[src/rtl/ha_array_reduce_pipe_pkg.sv]
`default_nettype none
// ============================================================================
//  Module   : ha_array_pkg
//  Brief    : Shared widths, row struct and weight helper for the HA reducer.
//  Revision : 1.0  initial release
// ============================================================================
package ha_array_pkg;

    localparam int HA_T_W    = 9;
    localparam int HA_B_W    = 7;
    localparam int HA_ARRAYS = 4;
    localparam int SUM_W     = 17;
    localparam int ROW_W     = 16;
    localparam int PART_W    = 13;

    typedef struct packed {
        logic [HA_T_W-1:0] t;
        logic [HA_B_W-1:0] b;
    } ha_row_t;

    function automatic int row_weight_shift(input int k);
        return 2 * k;
    endfunction

endpackage
`default_nettype wire

[src/rtl/ha_array_reduce_pipe_row_align.sv]
`default_nettype none
// ============================================================================
//  Module   : ha_row_align
//  Brief    : Combines one HA array's t/b rows and shifts to the array weight.
//  Revision : 1.0  initial release
// ============================================================================
module ha_row_align
    import ha_array_pkg::*;
#(
    parameter int K = 0
) (
    input  ha_row_t          row_in,
    output logic [ROW_W-1:0] row_out
);

    logic [ROW_W-1:0] w_row_local;

    // b sits two bit positions above t inside each array
    assign w_row_local = ROW_W'(row_in.t) + ROW_W'({row_in.b, 2'b00});
    assign row_out     = w_row_local << row_weight_shift(K);

endmodule
`default_nettype wire

[src/rtl/ha_array_reduce_pipe.sv]
`default_nettype none
// ============================================================================
//  Module   : ha_array_reduce_pipe
//  Brief    : Two-stage valid/ready reducer summing four HA array row pairs
//             into the 16-bit approximate product with overflow flag.
//  Revision : 1.0  initial release
// ============================================================================
module ha_array_reduce_pipe
    import ha_array_pkg::*;
#(
    parameter bit SAT_EN = 1'b1,
    parameter int OUT_W  = 16
) (
    input  logic              clk,
    input  logic              rst_n,
    input  logic              in_valid,
    output logic              in_ready,
    input  logic [HA_T_W-1:0] ha_array_0_t,
    input  logic [HA_B_W-1:0] ha_array_0_b,
    input  logic [HA_T_W-1:0] ha_array_1_t,
    input  logic [HA_B_W-1:0] ha_array_1_b,
    input  logic [HA_T_W-1:0] ha_array_2_t,
    input  logic [HA_B_W-1:0] ha_array_2_b,
    input  logic [HA_T_W-1:0] ha_array_3_t,
    input  logic [HA_B_W-1:0] ha_array_3_b,
    output logic              out_valid,
    input  logic              out_ready,
    output logic [OUT_W-1:0]  product,
    output logic              ovf
);

    ha_row_t           w_rows    [HA_ARRAYS];
    logic [ROW_W-1:0]  w_aligned [HA_ARRAYS];
    logic [ROW_W-1:0]  w_pa_full;
    logic [ROW_W-1:0]  w_pb_full;
    logic [SUM_W-1:0]  w_sum;
    logic [OUT_W-1:0]  w_product;
    logic              w_s1_adv;
    logic              w_s2_adv;
    logic              w_unused_bits;

    logic              r_s1_valid;
    logic [PART_W-1:0] r_pa;
    logic [PART_W-1:0] r_pb;
    logic              r_s2_valid;
    logic [OUT_W-1:0]  r_product;
    logic              r_ovf;

    assign w_rows[0] = {ha_array_0_t, ha_array_0_b};
    assign w_rows[1] = {ha_array_1_t, ha_array_1_b};
    assign w_rows[2] = {ha_array_2_t, ha_array_2_b};
    assign w_rows[3] = {ha_array_3_t, ha_array_3_b};

    for (genvar k = 0; k < HA_ARRAYS; k++) begin : g_row
        ha_row_align #(
            .K (k)
        ) u_align (
            .row_in  (w_rows[k]),
            .row_out (w_aligned[k])
        );
    end

    // pb is kept relative to weight 2^4; the low nibble of rows 2/3 is always zero
    assign w_pa_full = w_aligned[0] + w_aligned[1];
    assign w_pb_full = {4'b0000, w_aligned[2][ROW_W-1:4]}
                     + {4'b0000, w_aligned[3][ROW_W-1:4]};

    assign w_unused_bits = ^{w_pa_full[ROW_W-1:PART_W], w_pb_full[ROW_W-1:PART_W],
                             w_aligned[2][3:0], w_aligned[3][3:0]};

    assign w_sum = {4'b0000, r_pa} + {r_pb, 4'b0000};

    always_comb begin
        w_product = w_sum[OUT_W-1:0];
        if (SAT_EN && w_sum[SUM_W-1]) begin
            w_product = {OUT_W{1'b1}};
        end
    end

    assign w_s2_adv = !r_s2_valid || out_ready;
    assign w_s1_adv = !r_s1_valid || w_s2_adv;
    assign in_ready = w_s1_adv;

    always_ff @(posedge clk) begin
        if (!rst_n) begin
            r_s1_valid <= 1'b0;
            r_pa       <= '0;
            r_pb       <= '0;
        end else if (w_s1_adv) begin
            r_s1_valid <= in_valid;
            if (in_valid) begin
                r_pa <= w_pa_full[PART_W-1:0];
                r_pb <= w_pb_full[PART_W-1:0];
            end
        end
    end

    always_ff @(posedge clk) begin
        if (!rst_n) begin
            r_s2_valid <= 1'b0;
            r_product  <= '0;
            r_ovf      <= 1'b0;
        end else if (w_s2_adv) begin
            r_s2_valid <= r_s1_valid;
            if (r_s1_valid) begin
                r_product <= w_product;
                r_ovf     <= w_sum[SUM_W-1];
            end
        end
    end

    assign out_valid = r_s2_valid;
    assign product   = r_product;
    assign ovf       = r_ovf;

endmodule
`default_nettype wire

[config.mk]
export PLATFORM = ihp-sg13g2
export DESIGN_NAME = ha_array_reduce_pipe
export DESIGN_NICKNAME = d
export VERILOG_FILES = /design/src/rtl/ha_array_reduce_pipe_pkg.sv /design/src/rtl/ha_array_reduce_pipe_row_align.sv /design/src/rtl/ha_array_reduce_pipe.sv
export SDC_FILE = /design/constraint.sdc
export NUM_CORES = 1
export LEC_CHECK = 0
export BUFFER_PORTS_ARGS = -buffer_cell sg13g2_buf_1
export CAP_MARGIN = 30
export CORE_MARGIN = 35
export CORE_UTILIZATION = 40
export DETAILED_ROUTE_END_ITERATION = 8
export PLACE_DENSITY = 0.69
export SKIP_LAST_GASP = 1
export SYNTH_ARGS = -nofsm -noshare
export SYNTH_HDL_FRONTEND = slang
export SYNTH_SLANG_ARGS = --single-unit
export TNS_END_PERCENT = 10
[constraint.sdc]
create_clock -name clk -period 2.2 [get_ports clk]
set_clock_uncertainty 0.1 [all_clocks]
set_input_delay 0.44 -clock clk [delete_from_list [all_inputs] [get_ports clk]]
set_output_delay 0.44 -clock clk [all_outputs]
set_load 0.03 [all_outputs]
[ihp-sg13g2_excerpts/config.mk]
# Excerpt of ihp-sg13g2/config.mk
# The design's config.mk overrides what is set with ?=.
export DONT_USE_CELLS += \
sg13g2_lgcp_1 \
sg13g2_sighold \
sg13g2_slgcp_1 \
sg13g2_dfrbp_2
export CORE_MARGIN ?= 17.5
export PLACE_DENSITY ?= 0.65
export MIN_ROUTING_LAYER    ?= Metal2
export MAX_ROUTING_LAYER    ?= Metal5
[ihp-sg13g2_excerpts/tech.lef]
# Excerpt of ihp-sg13g2/lef/sg13g2_tech.lef
LAYER Metal2
  TYPE ROUTING ;
  DIRECTION VERTICAL ;
  PITCH 0.48 ;
  WIDTH 0.20 ;
END Metal2
LAYER Metal3
  TYPE ROUTING ;
  DIRECTION HORIZONTAL ;
  PITCH 0.42 ;
  WIDTH 0.20 ;
END Metal3
LAYER Metal4
  TYPE ROUTING ;
  DIRECTION VERTICAL ;
  PITCH 0.48 ;
  WIDTH 0.20 ;
END Metal4
LAYER Metal5
  TYPE ROUTING ;
  DIRECTION HORIZONTAL ;
  PITCH 0.42 ;
  WIDTH 0.20 ;
END Metal5
# Excerpt of ihp-sg13g2/lef/sg13g2_stdcell.lef
SITE CoreSite
  CLASS CORE ;
  SIZE 0.48 BY 3.78 ;
END CoreSite
[ihp-sg13g2_excerpts/setRC.tcl]
# Excerpt of ihp-sg13g2/setRC.tcl
# kohm/um and pF/um, for estimates until the routed wires are extracted.
set_layer_rc -layer Metal2 -resistance 2.53519E-03 -capacitance 1.69121E-04
set_layer_rc -layer Metal3 -resistance 1.54329E-03 -capacitance 1.82832E-04
set_layer_rc -layer Metal4 -resistance 6.31424E-04 -capacitance 1.66454E-04
set_layer_rc -layer Metal5 -resistance 6.84051E-04 -capacitance 8.57431E-05
set_wire_rc -signal -resistance 2.07259E-03 -capacitance 1.73072E-04
set_wire_rc -clock -resistance 2.48603E-03 -capacitance 1.44812E-04
[ihp-sg13g2_excerpts/cells.lib]
/* An excerpt, not the whole library; the values are those that the flow read. It holds, for a
   selection of cell families, the type with the most total area after synthesis of the first run.
   It also covers part of the worst setup path after layout of the first run. Some of that path's
   arcs have their delay table, with only the index points near the path's slews and loads. Further
   tables are examples, with their first few index points only. Everything else is left out. */
/* ihp-sg13g2/lib/sg13g2_stdcell_typ_1p20V_25C.lib */
library (sg13g2_stdcell_typ_1p20V_25C) {
  delay_model : table_lookup;
  capacitive_load_unit (1,pf);
  leakage_power_unit : "1pW";
  time_unit : "1ns";
  voltage_unit : "1V";
  nom_temperature : 25;
  nom_voltage : 1.2;
  operating_conditions (sg13g2_stdcell_typ_1p20V_25C) {
    process : 1;
    temperature : 25;
    voltage : 1.2;
  }
  power_lut_template (POWER_7x7ds1) {
    variable_1 : input_transition_time;
    variable_2 : total_output_net_capacitance;
  }
  lu_table_template (TIMING_DELAY_7x7ds1) {
    variable_1 : input_net_transition;
    variable_2 : total_output_net_capacitance;
  }
  power_lut_template (passive_POWER_7x1ds1) {
    variable_1 : input_transition_time;
  }
  cell (sg13g2_a21oi_1) {
    area : 9.072;
    pin (Y) {
      direction : "output";
      function : "!((A1*A2)+B1)";
      max_capacitance : 0.3;
      timing () {
        related_pin : "A1";
        timing_sense : negative_unate;
        timing_type : combinational;
        cell_fall (TIMING_DELAY_7x7ds1) {
          index_1 ("0.0186, 0.0966, 0.174");
          index_2 ("0.001, 0.0234, 0.039");
          values ( \
            "0.0394872, 0.134277, 0.198303", \
            "0.0686326, 0.176287, 0.240891", \
            "0.0868663, 0.213236, 0.281434" \
          );
        }
      }
    }
    pin (A1) {
      direction : "input";
      capacitance : 0.00301392;
      rise_capacitance : 0.00298592;
      fall_capacitance : 0.00304192;
    }
    pin (A2) {
      direction : "input";
      capacitance : 0.00304949;
      rise_capacitance : 0.00309582;
      fall_capacitance : 0.00300316;
    }
    pin (B1) {
      direction : "input";
      capacitance : 0.00287829;
      rise_capacitance : 0.0029488;
      fall_capacitance : 0.00280779;
    }
  }
  cell (sg13g2_and2_1) {
    area : 9.072;
    pin (X) {
      direction : "output";
      function : "(A*B)";
      max_capacitance : 0.3;
      timing () {
        related_pin : "B";
        timing_sense : positive_unate;
        timing_type : combinational;
        cell_rise (TIMING_DELAY_7x7ds1) {
          index_1 ("0.0186, 0.0966");
          index_2 ("0.001, 0.0234");
          values ( \
            "0.0708644, 0.139707", \
            "0.101782, 0.171414" \
          );
        }
      }
    }
    pin (A) {
      direction : "input";
      capacitance : 0.00254256;
      rise_capacitance : 0.00254437;
      fall_capacitance : 0.00254074;
    }
    pin (B) {
      direction : "input";
      capacitance : 0.00253612;
      rise_capacitance : 0.0025895;
      fall_capacitance : 0.00248274;
    }
  }
  cell (sg13g2_buf_8) {
    area : 23.5872;
    pin (X) {
      direction : "output";
      function : "A";
      max_capacitance : 2.4;
      timing () {
        related_pin : "A";
        timing_sense : positive_unate;
        timing_type : combinational;
        cell_rise (TIMING_DELAY_7x7ds1) {
          index_1 ("0.0186, 0.0966");
          index_2 ("0.001, 0.1872");
          values ( \
            "0.0558704, 0.128711", \
            "0.0936785, 0.167695" \
          );
        }
      }
    }
    pin (A) {
      direction : "input";
      capacitance : 0.00856578;
      rise_capacitance : 0.00870885;
      fall_capacitance : 0.00842272;
    }
  }
  cell (sg13g2_dfrbpq_1) {
    area : 48.9888;
    cell_leakage_power : 510.516;
    pin (Q) {
      direction : "output";
      function : "IQ";
      max_capacitance : 0.3;
    }
    pin (CLK) {
      direction : "input";
      capacitance : 0.00276968;
      rise_capacitance : 0.00296935;
      fall_capacitance : 0.00253673;
      internal_power () {
        rise_power (passive_POWER_7x1ds1) {
          index_1 ("0.0186, 0.0966");
          values ( \
            "0.0110468, 0.0106605" \
          );
        }
      }
    }
    pin (D) {
      direction : "input";
      capacitance : 0.00141962;
      rise_capacitance : 0.00140953;
      fall_capacitance : 0.00142972;
    }
    pin (RESET_B) {
      direction : "input";
      capacitance : 0.00508666;
      rise_capacitance : 0.00509659;
      fall_capacitance : 0.00507838;
    }
    ff (IQ,IQN) {
      clear : "RESET_B'";
      clocked_on : "CLK";
      next_state : "D";
    }
  }
  cell (sg13g2_nand2_1) {
    area : 7.2576;
    cell_leakage_power : 81.2456;
    pin (Y) {
      direction : "output";
      function : "!(A*B)";
      max_capacitance : 0.3;
    }
    pin (A) {
      direction : "input";
      capacitance : 0.00288593;
      rise_capacitance : 0.00292764;
      fall_capacitance : 0.00284422;
    }
    pin (B) {
      direction : "input";
      capacitance : 0.00297812;
      rise_capacitance : 0.00309603;
      fall_capacitance : 0.0028602;
    }
  }
  cell (sg13g2_nand4_1) {
    area : 10.8864;
    pin (Y) {
      direction : "output";
      function : "!(A*B*C*D)";
      max_capacitance : 0.3;
      timing () {
        related_pin : "A";
        timing_sense : negative_unate;
        timing_type : combinational;
        cell_fall (TIMING_DELAY_7x7ds1) {
          index_1 ("0.0966, 0.174");
          index_2 ("0.001, 0.0234");
          values ( \
            "0.0832838, 0.269501", \
            "0.101703, 0.302745" \
          );
        }
      }
    }
    pin (A) {
      direction : "input";
      capacitance : 0.00287103;
      rise_capacitance : 0.00290247;
      fall_capacitance : 0.00283958;
    }
    pin (B) {
      direction : "input";
      capacitance : 0.00301034;
      rise_capacitance : 0.00310698;
      fall_capacitance : 0.00291369;
    }
    pin (C) {
      direction : "input";
      capacitance : 0.00302907;
      rise_capacitance : 0.00313842;
      fall_capacitance : 0.00291972;
    }
    pin (D) {
      direction : "input";
      capacitance : 0.00299934;
      rise_capacitance : 0.00312127;
      fall_capacitance : 0.00287742;
    }
  }
  cell (sg13g2_nor4_2) {
    area : 21.7728;
    pin (Y) {
      direction : "output";
      function : "!(A+B+C+D)";
      max_capacitance : 0.6;
      timing () {
        related_pin : "C";
        timing_sense : negative_unate;
        timing_type : combinational;
        cell_rise (TIMING_DELAY_7x7ds1) {
          index_1 ("0.0966, 0.174");
          index_2 ("0.001, 0.0468, 0.078");
          values ( \
            "0.115165, 0.392629, 0.577629", \
            "0.13108, 0.416917, 0.602156" \
          );
        }
      }
    }
    pin (A) {
      direction : "input";
      capacitance : 0.00575888;
      rise_capacitance : 0.00569235;
      fall_capacitance : 0.0058254;
    }
    pin (B) {
      direction : "input";
      capacitance : 0.00571716;
      rise_capacitance : 0.00569981;
      fall_capacitance : 0.0057345;
    }
    pin (C) {
      direction : "input";
      capacitance : 0.00567206;
      rise_capacitance : 0.00570015;
      fall_capacitance : 0.00564397;
    }
    pin (D) {
      direction : "input";
      capacitance : 0.00553397;
      rise_capacitance : 0.00571868;
      fall_capacitance : 0.00534926;
    }
  }
  cell (sg13g2_o21ai_1) {
    area : 9.072;
    cell_leakage_power : 126.64;
    pin (Y) {
      direction : "output";
      function : "!((A1+A2)*B1)";
      max_capacitance : 0.3;
      timing () {
        related_pin : "A2";
        timing_sense : negative_unate;
        timing_type : combinational;
        cell_fall (TIMING_DELAY_7x7ds1) {
          index_1 ("0.0966, 0.174");
          index_2 ("0.001, 0.0234");
          values ( \
            "0.0625656, 0.168741", \
            "0.0752713, 0.197652" \
          );
        }
      }
    }
    pin (A1) {
      direction : "input";
      capacitance : 0.00337155;
      rise_capacitance : 0.00346418;
      fall_capacitance : 0.00327892;
    }
    pin (A2) {
      direction : "input";
      capacitance : 0.0033406;
      rise_capacitance : 0.00352754;
      fall_capacitance : 0.00315366;
    }
    pin (B1) {
      direction : "input";
      capacitance : 0.00320963;
      rise_capacitance : 0.00329962;
      fall_capacitance : 0.00311964;
    }
  }
  cell (sg13g2_xnor2_1) {
    area : 14.5152;
    cell_leakage_power : 194.767;
    pin (Y) {
      direction : "output";
      function : "!(A^B)";
      max_capacitance : 0.3;
      internal_power () {
        related_pin : "B";
        rise_power (POWER_7x7ds1) {
          index_1 ("0.0186, 0.0966, 0.174");
          index_2 ("0.001, 0.0234");
          values ( \
            "0.00795466, 0.0079216", \
            "0.00761747, 0.00777512", \
            "0.00762305, 0.00778906" \
          );
        }
      }
    }
    pin (A) {
      direction : "input";
      capacitance : 0.00562179;
      rise_capacitance : 0.00565498;
      fall_capacitance : 0.0055886;
    }
    pin (B) {
      direction : "input";
      capacitance : 0.00508831;
      rise_capacitance : 0.00510961;
      fall_capacitance : 0.00506701;
    }
  }
}
The excerpt's cells in the synthesized netlist of the first run
Instances and area
  dfrbpq_1: count 45, total area 2204.5 µm²
  xnor2_1: count 73, total area 1059.6 µm²
  o21ai_1: count 76, total area 689.5 µm²
  nand2_1: count 56, total area 406.4 µm²
  a21oi_1: count 44, total area 399.2 µm²
  and2_1: count 36, total area 326.6 µm²
  buf_8: count 3, total area 70.8 µm²
  nand4_1: count 4, total area 43.5 µm²
  nor4_2: count 1, total area 21.8 µm²
  other types (22): count 265, total area 2539.6 µm²
  all cells: count 603, total area 7761.4 µm²

Worst setup path after layout of the first run, arc by arc
With extracted wires. A load is pins plus wire; the timer also models wire resistance, so a delay can differ from the table's value at that load.
Start of the path
  path type: in2reg
  input arrival: 0.4400 ns
Arcs
  buf_8: arc A->X, edges rise->rise, input wire delay 0.0002 ns, input transition 0.0004 ns, output load 0.0184 pF, cell delay 0.0538 ns, output arrival 0.4940 ns
  buf_1: arc A->X, edges rise->rise, input wire delay 0.0002 ns, input transition 0.0215 ns, output load 0.0366 pF, cell delay 0.1531 ns, output arrival 0.6472 ns
  a21oi_1: arc A1->Y, edges rise->fall, input wire delay 0.0004 ns, input transition 0.1542 ns, output load 0.0041 pF, cell delay 0.0992 ns, output arrival 0.7468 ns
  o21ai_1: arc A1->Y, edges fall->rise, input wire delay 0.0000 ns, input transition 0.0664 ns, output load 0.0122 pF, cell delay 0.1640 ns, output arrival 0.9109 ns
  and2_1: arc A->X, edges rise->rise, input wire delay 0.0002 ns, input transition 0.1526 ns, output load 0.0085 pF, cell delay 0.1372 ns, output arrival 1.0482 ns
  a221oi_1: arc B1->Y, edges rise->fall, input wire delay 0.0000 ns, input transition 0.0495 ns, output load 0.0100 pF, cell delay 0.0978 ns, output arrival 1.1461 ns
  nor4_2: arc C->Y, edges fall->rise, input wire delay 0.0002 ns, input transition 0.1251 ns, output load 0.0094 pF, cell delay 0.1721 ns, output arrival 1.3183 ns
  nand4_1: arc A->Y, edges rise->fall, input wire delay 0.0001 ns, input transition 0.1442 ns, output load 0.0080 pF, cell delay 0.1557 ns, output arrival 1.4742 ns
  a221oi_1: arc A2->Y, edges fall->rise, input wire delay 0.0001 ns, input transition 0.1345 ns, output load 0.0050 pF, cell delay 0.1954 ns, output arrival 1.6697 ns
  o21ai_1: arc A2->Y, edges rise->fall, input wire delay 0.0000 ns, input transition 0.1329 ns, output load 0.0086 pF, cell delay 0.1068 ns, output arrival 1.7766 ns
  buf_4: arc A->X, edges fall->fall, input wire delay 0.0001 ns, input transition 0.0722 ns, output load 0.0223 pF, cell delay 0.1030 ns, output arrival 1.8797 ns
  nor2_2: arc B->Y, edges fall->rise, input wire delay 0.0002 ns, input transition 0.0324 ns, output load 0.0087 pF, cell delay 0.0590 ns, output arrival 1.9388 ns
  mux2_1: arc A1->X, edges rise->rise, input wire delay 0.0001 ns, input transition 0.0569 ns, output load 0.0030 pF, cell delay 0.0966 ns, output arrival 2.0356 ns
  and2_1: arc B->X, edges rise->rise, input wire delay 0.0000 ns, input transition 0.0328 ns, output load 0.0021 pF, cell delay 0.0800 ns, output arrival 2.1155 ns
End of the path
  data arrival time: 2.1156 ns
  required time: 2.1590 ns
  path slack: 0.0434 ns

==> results.tsv, run 1 <==
metric	value	unit
numPortBuffers	86	
hold_slack	201	ps
critical-path-max-stage-delay	200	ps
die_y	209	microns
drtPass1Iterations	4	
fin_cells	812	
wl	17000	microns
grt_pass1_vias	4457	
cts_tree	built	
r2r_cells	12	
hold_viol	0	
yosysWarnings	1	
yosysTopAreaCellShare	28.4	%
cp_max_fo	8	
fin_nets	879	
synth_mux_area_share	1.64	%
coreArea	18900	sq um
dp.cells	790	
synth-seq-cells	45	
dp_slack	-225	ps
cts_root_buffer	buf_8	
gp_congestion	0.528	
use_metal3	8.00	%
max_slew_margin	90.1	%
drive_gt1_share	3.82	%
path_class	in -> reg	
placed_area	9080	sq um
rsz0062_at_grt	yes	
timing.rr.end	product[2]	
drv_fanout	0	
critical_path_required	2160	ps
synth_comb_area_leader	simple AND/OR/NAND/NOR gates	
start_util	41.0	%
hpwl	14600	microns
synth_cells	603	
rows	36	
yosys.area_share.simple	24.4	%
num_io_pins	87	
grt_max_degree	9	
holdPathEnd	product[0]	
crit_family	compound AO/OA/AOI/OAI gates	
h-tree-depth	3	
insertedDiodeCount	0	
finalSetupViolCount	0	
grt_util_metal2	12.6	%
final_common_cell	buf_1	
crit_cells	14	
netlist_area	7760	sq um
period_minus_slack	2160	ps
synth_xor_area_share	18.0	%
yosysTopAreaCell	dfrbpq_1	
hp-start	r_pa[0]	
cp_cell_sequence	buf_8 > buf_1 > a21oi_1 > o21ai_1 > and2_1 > a221oi_1 > nor4_2 > nand4_1 > a221oi_1 > o21ai_1 > buf_4 > nor2_2 > mux2_1 > and2_1	
die_area	43800	sq um
clk_pin_slew	30	ps
power.density	285	nW/um^2
holdPathStages	2	
clock_latency	170	ps
yosysUniqueCellTypes	31	
worst_pin_slew	247	ps
avgViaCountPerCell	5.47	
avgSynthCellArea	12.9	sq um
final_util	50.3	%
leakage	626	nW
synthTopCellsByArea	dfrbpq_1 28%, xnor2_1 14%, o21ai_1 8.9%, nand2_1 5.2%, a21oi_1 5.1%	
max_cap_violations	0	
drcViolationCount	0	
detail-route-antenna-nets	0	
drt-initial-drc-count	274	
r2r_start	r_pa[4]	
avgRoutedWirePerCell	20.9	microns
total_power	2.71	mW
grtUsagemetal4	0.00975	%
gr-usage-all-layers	5.04	%
cp-start-kind	input port	
syn_to_final_growth	22.8	%
slew_viol_final	0	
fin_crit_sh	98.0	%
cp_slowest_cell	a221oi_1	
die-width	209	microns
vias	4442	
fin_tns_setup	0	ps
grt_pass1_wl	26900	microns
outcome	completed	
clock_sinks	45	
design_area	9530	sq um
taps	0	
rrSetupSlack	130	ps
fillCellCount	1161	
fmax	464	MHz
final_cell_mix	175 x buf_1, 76 x o21ai_1, 73 x xnor2_1	
crit_buf_inv	3	
grt_overflow	0	
numCtsBuffers	9	
ys_seq_area_share	28.4	%
antenna_found_initial	0	
ctsHoldBuffers	0	
vdd_ir_drop_max	0.00563	V
synth-compound-area-share	20.9	%
arrival	2120	ps
cp-end-kind	register	
cts.path.max_buffers	2	
busiest_layer	Metal2	
min_path_type	reg -> reg	
fin_ws	43.4	ps
kinds of logic after synthesis:
family / count (synthesis)
buffers and inverters: 71
muxes: 7
xor gates and xnor gates: 96
AOI/OAI and AO/OA: 162
other: 1
and+or+nand+nor: 221
DFF: 45
Yosys cell counts:
master and count:
nor2b_1 5, nand2b_1 10, dfrbpq_1 45, or4_1 2
nand3b_1 3, and2_1 36, nor2_1 43, a22oi_1 16
buf_8 3, buf_2 2, mux2_1 7, nor4_2 1
buf_1 30, and4_1 1, a221oi_1 16, a21o_1 10
nor3_1 22, inv_1 35, nand4_1 4, buf_4 1
and3_1 4, a21oi_1 44, nand3_1 20, or3_1 2
xor2_1 23, tiehi 1, xnor2_1 73, nor2_2 1
nand2_1 56, o21ai_1 76, or2_1 11
sequential cells by signal, summed over array words and instances, names as in the netlist:
name,flops
product,16
r_pa,13
r_pb,13
out_valid,1
ovf,1
r_s1_valid,1
metal layers:
layer	up-vias	wire length, microns
Metal3	71	7400
Metal5	-	0
Metal4	0	252
Metal2	1921	9350
Metal1	2450	-
layout make-up:
class                           instances  area [sq um]  area share [%]
Clock buffer                            9           212            2.23
Clock inverter                          3          16.3           0.171
Inverter                               35           191            2.00
Multi-Input combinational cell        486          5070            53.2
Sequential cell                        45          2200            23.1
Tie cell                               45           327            3.43
Timing Repair Buffer                  189          1510            15.9
worst min-delay path, cell delays in order, from the launching register on:
cell	delay, ps
dfrbpq_1	170
inv_1	50
a21oi_1	60
worst max-delay path by stage:
stage                           to  slack [ps]            start
after floorplan           r_pa[11]         -70  ha_array_0_t[3]
after global placement    r_pa[12]        -170  ha_array_0_b[0]
after detailed placement  r_pa[12]        -220  ha_array_0_b[0]
after CTS                 r_pa[12]           2  ha_array_0_b[0]
after global routing      r_pa[11]         -90  ha_array_0_b[1]
final                     r_pa[12]          40  ha_array_0_b[0]
where the power goes:
group	switching (mW)	internal, mW
clock	0.203	0.304
sequential	0.0532	1.23
combinational	0.490	0.429
timing repair:
item                       CTS  global route
gates cloned                 0             0
pin swaps                    1            14
setup endpoints to repair    2            23
resized for setup            1            22
setup buffers                2             8
No activity file was read; power rests on OpenSTA's default activity.
==> run 2: changes to the inputs <==
- ABC_AREA: unset -> 1
- PLACE_DENSITY: 0.69 -> 0.71
==> run 2 against run 1 <==
- synthesized cell count decreased by 17%
- critical path depth increased by 4
- final area decreased by 21%
- combinational power decreased by 34%
- cell count decreased by 19%
- via count decreased by 25%
- sequential share of layout area increased by 6.0 points
- wire length decreased by 23%
- worst setup slack improved by 150 ps
- synthesized area decreased by 17%
- critical path type is now reg -> reg
==> results.tsv, run 2 <==
metric	value	unit	change
max_cap_violations	0		unchanged
r2r_cells	18		+6
rsz0062_at_grt	yes		
sw_frac_of_total	25.7	%	-1.8 points
die_y	197	microns	-6.1%
cts_root_buffer	buf_4		
final_common_cell	nand2_1		
fin_cells	656		-19%
dp_slack	6.33	ps	+231 ps
fin_nets	723		-18%
final_util	49.6	%	-0.75 points
yosysUniqueCellTypes	23		-26%
drive_gt1_share	5.79	%	+2.0 points
syn_to_final_growth	18.1	%	
clk_pin_slew	50	ps	+20 ps
drv_fanout	0		unchanged
final_cell_mix	127 x nand2_1, 109 x buf_1, 51 x a21oi_1		
path_class	reg -> reg		
grt_pass1_wl	20900	microns	-22%
coreArea	15300	sq um	-19%
numPortBuffers	86		unchanged
vias	3323		-25%
crit_start	r_pa[5]		
ys_seq_area_share	34.4	%	+6.0 points
start_util	42.0	%	+0.99 points
numCtsBuffers	9		unchanged
outcome	completed		
endpoint	ovf		
drt-initial-drc-count	117		-57%
placed_area	7400	sq um	-18%
fin_crit_sh	91.1	%	-7.0 points
gr-usage-all-layers	4.59	%	-0.46 points
clock_latency	230	ps	+60 ps
fin_tns_setup	0	ps	unchanged
max_slew_margin	91.4	%	+1.3 points
wl_metal3	5420	microns	-27%
r2r_start	r_pa[5]		
grt_max_degree	9		unchanged
hold_viol	0		unchanged
dp.cells	642		-19%
timing.rr.end	ovf		
synth_commonest_cells	127 x nand2_1, 51 x a21oi_1, 48 x o21ai_1		
slew_viol_final	0		unchanged
grt_pass1_vias	3479		-22%
cp-end-kind	register		
yosysWarnings	1		unchanged
clock_sinks	45		unchanged
drtPass1Iterations	4		unchanged
finalSetupViolCount	0		unchanged
ctsHoldBuffers	0		unchanged
synth_cells	503		-17%
avgSynthCellArea	12.7	sq um	-1.0%
dr_wl_metal4	161	microns	-36%
largest_reg_flops	16		unchanged
cp_max_fo	4		-4
yosysTopAreaCell	dfrbpq_1		
netlist_area	6410	sq um	-17%
avgRoutedWirePerCell	20.0	microns	-4.5%
worst_pin_slew	215	ps	-32.3 ps
critical_path_required	2210	ps	+50 ps
drcViolationCount	0		unchanged
num_io_pins	87		unchanged
design_area	7570	sq um	-21%
cp-start-kind	register		
yosysTopAreaCellShare	34.4	%	+6.0 points
taps	0		unchanged
synthTopCellsByArea	dfrbpq_1 34%, nand2_1 14%, xor2_1 9.5%, a21oi_1 7.2%, o21ai_1 6.8%		
wl_metal2	7540	microns	-19%
cts.path.max_buffers	2		unchanged
p_sw	562	uW	-25%
wl	13100	microns	-23%
min_path_type	reg -> reg		
h-tree-depth	3		unchanged
rrSetupSlack	200	ps	+70 ps
period_minus_slack	2000	ps	-153 ps
synth-seq-cells	45		unchanged
fmax	499	MHz	+7.7%
seqPwrFrac	57.2	%	+9.8 points
p_clk_share	15.1	%	-3.6 points
detail-route-antenna-nets	0		unchanged
cts_tree	built		
leakage	503	nW	-20%
power.density	288	nW/um^2	+1.3%
hpwl	11500	microns	-21%
fin_ws	197	ps	+153 ps
grt_overflow	0		unchanged
die-width	197	microns	-6.1%
synth_ff_type	dfrbpq_1		
internal_power	1.62	mW	-18%
arrival	2010	ps	-110 ps
avgViaCountPerCell	5.07		-7.4%
antenna_found_initial	0		unchanged
rows	32		-11%
gp_congestion	0.525		-0.53%
comb_power_share	27.7	%	-6.1 points
yosysMostFrequentCell	nand2_1		
insertedDiodeCount	0		unchanged
die_area	38600	sq um	-12%
vdd_ir_drop_max	0.00724	V	+29%
==> run 2: cell count changes after synthesis, moves of 10 or more <==
| cell | delta |
|---|---|
| o21ai_1 | -28 |
| xnor2_1 | -48 |
| nand2_1 | +71 |
| buf_1 | -17 |
| xor2_1 | +19 |
| and2_1 | -34 |
| nor3_1 | -22 |
| nor2_1 | -19 |
| a21oi_2 | +12 |
| or2_1 | -10 |
| a22oi_1 | -16 |
| a221oi_1 | -16 |
==> run 2: layout make-up <==
class	count	area [sq um]
Fill cell	967	7700
Multi-Input combinational cell	403	3860
Sequential cell	45	2200
Timing Repair Buffer	111	815
Tie cell	45	327
Inverter	40	220
Clock buffer	9	131
Clock inverter	3	16.3
==> run 2: how the worst min path moves through the flow <==
stage	from	to	slack (ps)	depth (start not counted)
after global placement	r_pa[1]	r_pa[1]	180	2
after floorplan	r_pa[0]	r_pa[0]	170	2
final	r_pa[1]	r_pa[1]	200	2
after detailed placement	r_pa[0]	r_pa[0]	190	2
after global routing	r_pa[0]	r_pa[0]	220	2
after CTS	r_pa[0]	r_pa[0]	200	2
==> run 2: critical path: stages, from the launching register on <==
cell	delay (ps)
dfrbpq_1	210
xor2_1	150
nand2_2	70
o21ai_1	70
nand2_2	90
nand2_2	40
nand2_2	50
nand2_2	50
nand2_2	60
a21oi_2	80
nand2_2	70
nand2_2	50
nand2_2	60
a21oi_2	80
nand3_1	140
nor2_2	100
xnor2_1	150
buf_1	180
a21oi_1	80
==> run 2: routing by layer <==
layer | GRT usage, % | share of wire [%] | vias up
Metal5 | 0 | 0 | -
Metal2 | 11.9 | 57 | 1373
Metal3 | 6.97 | 41 | 34
Metal1 | - | - | 1916
Metal4 | 0 | 1.2 | 0
==> run 2: kinds of logic after synthesis <==
| kind of cell | after synthesis | share of synthesized area, % |
|---|---|---|
| DFF | 45 | 34.4 |
| AOI/OAI and AO/OA | 116 | 17.7 |
| xor gates and xnor gates | 67 | 15.2 |
| and+or+nand+nor | 220 | 27.3 |
| buffers and inverters | 54 | 5.27 |
| other | 1 | 0.113 |
==> run 2: per-stage QoR <==
stage                     hold slack (ps)  power, mW
final                                 200       2.18
after global routing                  217       2.32
after CTS                             204       2.20
after detailed placement              192       1.87
after global placement                182       1.85
after floorplan                       167       1.72
==> run 2: what timing repair did <==
item	in CTS	in global routing
setup buffers	0	2
gates resized for setup	0	2
setup endpoints to repair	0	11
==> run 2: power groups by stage <==
| stage | clock, mW | combinational, mW | sequential (mW) |
|---|---|---|---|
| after floorplan | 0 | 0.450 | 1.27 |
| after global placement | 0 | 0.590 | 1.26 |
| after detailed placement | 0 | 0.605 | 1.26 |
| after CTS | 0.344 | 0.607 | 1.25 |
| after global routing | 0.374 | 0.688 | 1.25 |
| final | 0.331 | 0.604 | 1.25 |
==> run 3: changes to the inputs <==
- CORE_ASPECT_RATIO: unset -> 1.4
==> run 3 against run 2 <==
- global-route usage down 0.13 points
- critical path type unchanged
- sequential power about the same
- highest routed layer unchanged
- sequential cell count unchanged
- first-iteration DRC count up 13%
- final area up 0.69%
- critical path depth unchanged
==> results.tsv, run 3 (synthesis results as in run 2) <==
metric	value	unit	change
critical-path-max-stage-delay	200	ps	about the same
clock_latency	180	ps	-50 ps
avgRoutedWirePerCell	19.3	microns	-3.7%
die-width	177	microns	-10%
wl	12600	microns	-4.1%
taps	0		unchanged
die_area	38900	sq um	+0.65%
leakage	503	nW	about the same
h-tree-depth	3		unchanged
drcViolationCount	0		unchanged
crit_family	simple AND/OR/NAND/NOR gates		
grt_overflow	0		unchanged
cts_root_buffer	buf_8		
critical_path_required	2150	ps	-60 ps
min_path_type	reg -> reg		
grt_max_degree	9		unchanged
max_cap_violations	0		unchanged
detail-route-antenna-nets	0		unchanged
cp-start-kind	register		
syn_to_final_growth	19.0	%	
drv_fanout	0		unchanged
grt_pass1_wl	20000	microns	-4.4%
drtPass1Iterations	4		unchanged
path_class	reg -> reg		
power.density	309	nW/um^2	+7.2%
drt-initial-drc-count	132		+13%
dr_wl_metal4	99	microns	-39%
gp_congestion	0.511		-2.7%
wl_metal2	7400	microns	-1.9%
cts_tree	built		
vias	3276		-1.4%
numPortBuffers	86		unchanged
cp_max_fo	5		+1
max_slew_margin	87.5	%	-3.9 points
drive_gt1_share	5.67	%	-0.13 points
postCtsSetupRepairBufs	0		unchanged
hold_slack	194	ps	-6.46 ps
die_y	220	microns	+12%
rsz0062_at_grt	yes		
cp_cell_sequence	xor2_1 > nand2_2 > o21ai_1 > nand2_2 > nand2_2 > nand2_2 > nand2_2 > nand2_2 > a21oi_2 > nand2_2 > nand2_2 > nand2_2 > a21oi_2 > nand3_1 > nor2_2 > xnor2_1 > buf_1 > a21oi_1		
arrival	1960	ps	-50 ps
final_cell_mix	127 x nand2_1, 107 x buf_1, 51 x a21oi_1		
slew_viol_final	0		unchanged
start_util	41.9	%	-0.099 points
antenna_found_initial	0		unchanged
fin_tns_setup	0	ps	unchanged
outcome	completed		
rows	38		+19%
grt_pass1_vias	3388		-2.6%
coreArea	15300	sq um	+0.24%
cp_slowest_cell	dfrbpq_1		
hpwl	11000	microns	-3.7%
wl_metal3	5080	microns	-6.3%
finalSetupViolCount	0		unchanged
insertedDiodeCount	0		unchanged
cpMostUsedCell	nand2_2		
final_common_cell	nand2_1		
fin_nets	720		-0.41%
crit_buf_inv	1		unchanged
num_io_pins	87		unchanged
cts.path.max_buffers	2		unchanged
numCtsBuffers	9		unchanged
avgViaCountPerCell	5.02		-0.96%
largest_reg_flops	16		unchanged
fmax	498	MHz	-0.30%
vdd_ir_drop_max	0.00910	V	+26%
clock_sinks	45		unchanged
period_minus_slack	2010	ps	+6.12 ps
clk_pin_slew	30	ps	-20 ps
cp-end-kind	register		
gr-usage-all-layers	4.45	%	-0.13 points
fin_crit_sh	91.3	%	+0.28 points
worst_pin_slew	314	ps	+98.4 ps
final_util	49.8	%	+0.23 points
hold_viol	0		unchanged
[run 3: cell count changes in the layout (fill, tap and decap cells not counted), sizes merged]
cell / change
buf: -3
[run 3: path summary, 6_finish.rpt]
path                            slack [ps]      end     from  cells past startpoint
worst max-delay path                   190      ovf  r_pa[5]                     18
worst min-delay path                   190  r_pa[0]  r_pa[0]                      2
worst max register to register         190      ovf  r_pa[5]                     18
worst min register to register         190  r_pa[0]  r_pa[0]                      2
[run 3: worst min-delay path, stage by stage (launching register included)]
cell and delay (ps):
dfrbpq_1 170, inv_1 40, a21oi_1 50
[run 3: repair_timing]
item                                    4_1_cts  5_1_grt
endpoints found under the setup margin        0       13
resized for setup                             0        1
hold buffers                                  0        0
[run 3: routing by layer]
layer   global-route usage, %  share of wire, %
Metal2                   11.8                59
Metal3                   6.54                40
Metal4                      0              0.79
Metal5                      0                 0
[run 3: where the power goes]
group	switching [mW]	total (mW)	internal (mW)
registers	0.0373	1.25	1.21
logic	0.347	0.603	0.256
clock network	0.198	0.503	0.304
[run 3: final cells by class]
| type | count | area [sq um] |
|---|---|---|
| Fill cell | 973 | 7680 |
| Clock inverter | 3 | 16.3 |
| Tie cell | 45 | 327 |
| Inverter | 40 | 220 |
| Timing Repair Buffer | 108 | 786 |
| Multi-Input combinational cell | 403 | 3860 |
| Clock buffer | 9 | 212 |
| Sequential cell | 45 | 2200 |
[run 3: metrics by stage]
step	instances	instance area [sq um]	setup slack (ps)	power, mW
floorplan	547	6730	347	1.72
global placement	641	7390	94.5	1.85
detailed placement	641	7390	36.7	1.87
CTS	653	7620	118	2.37
global route	653	7620	-29.7	2.49
finish	653	7620	191	2.36
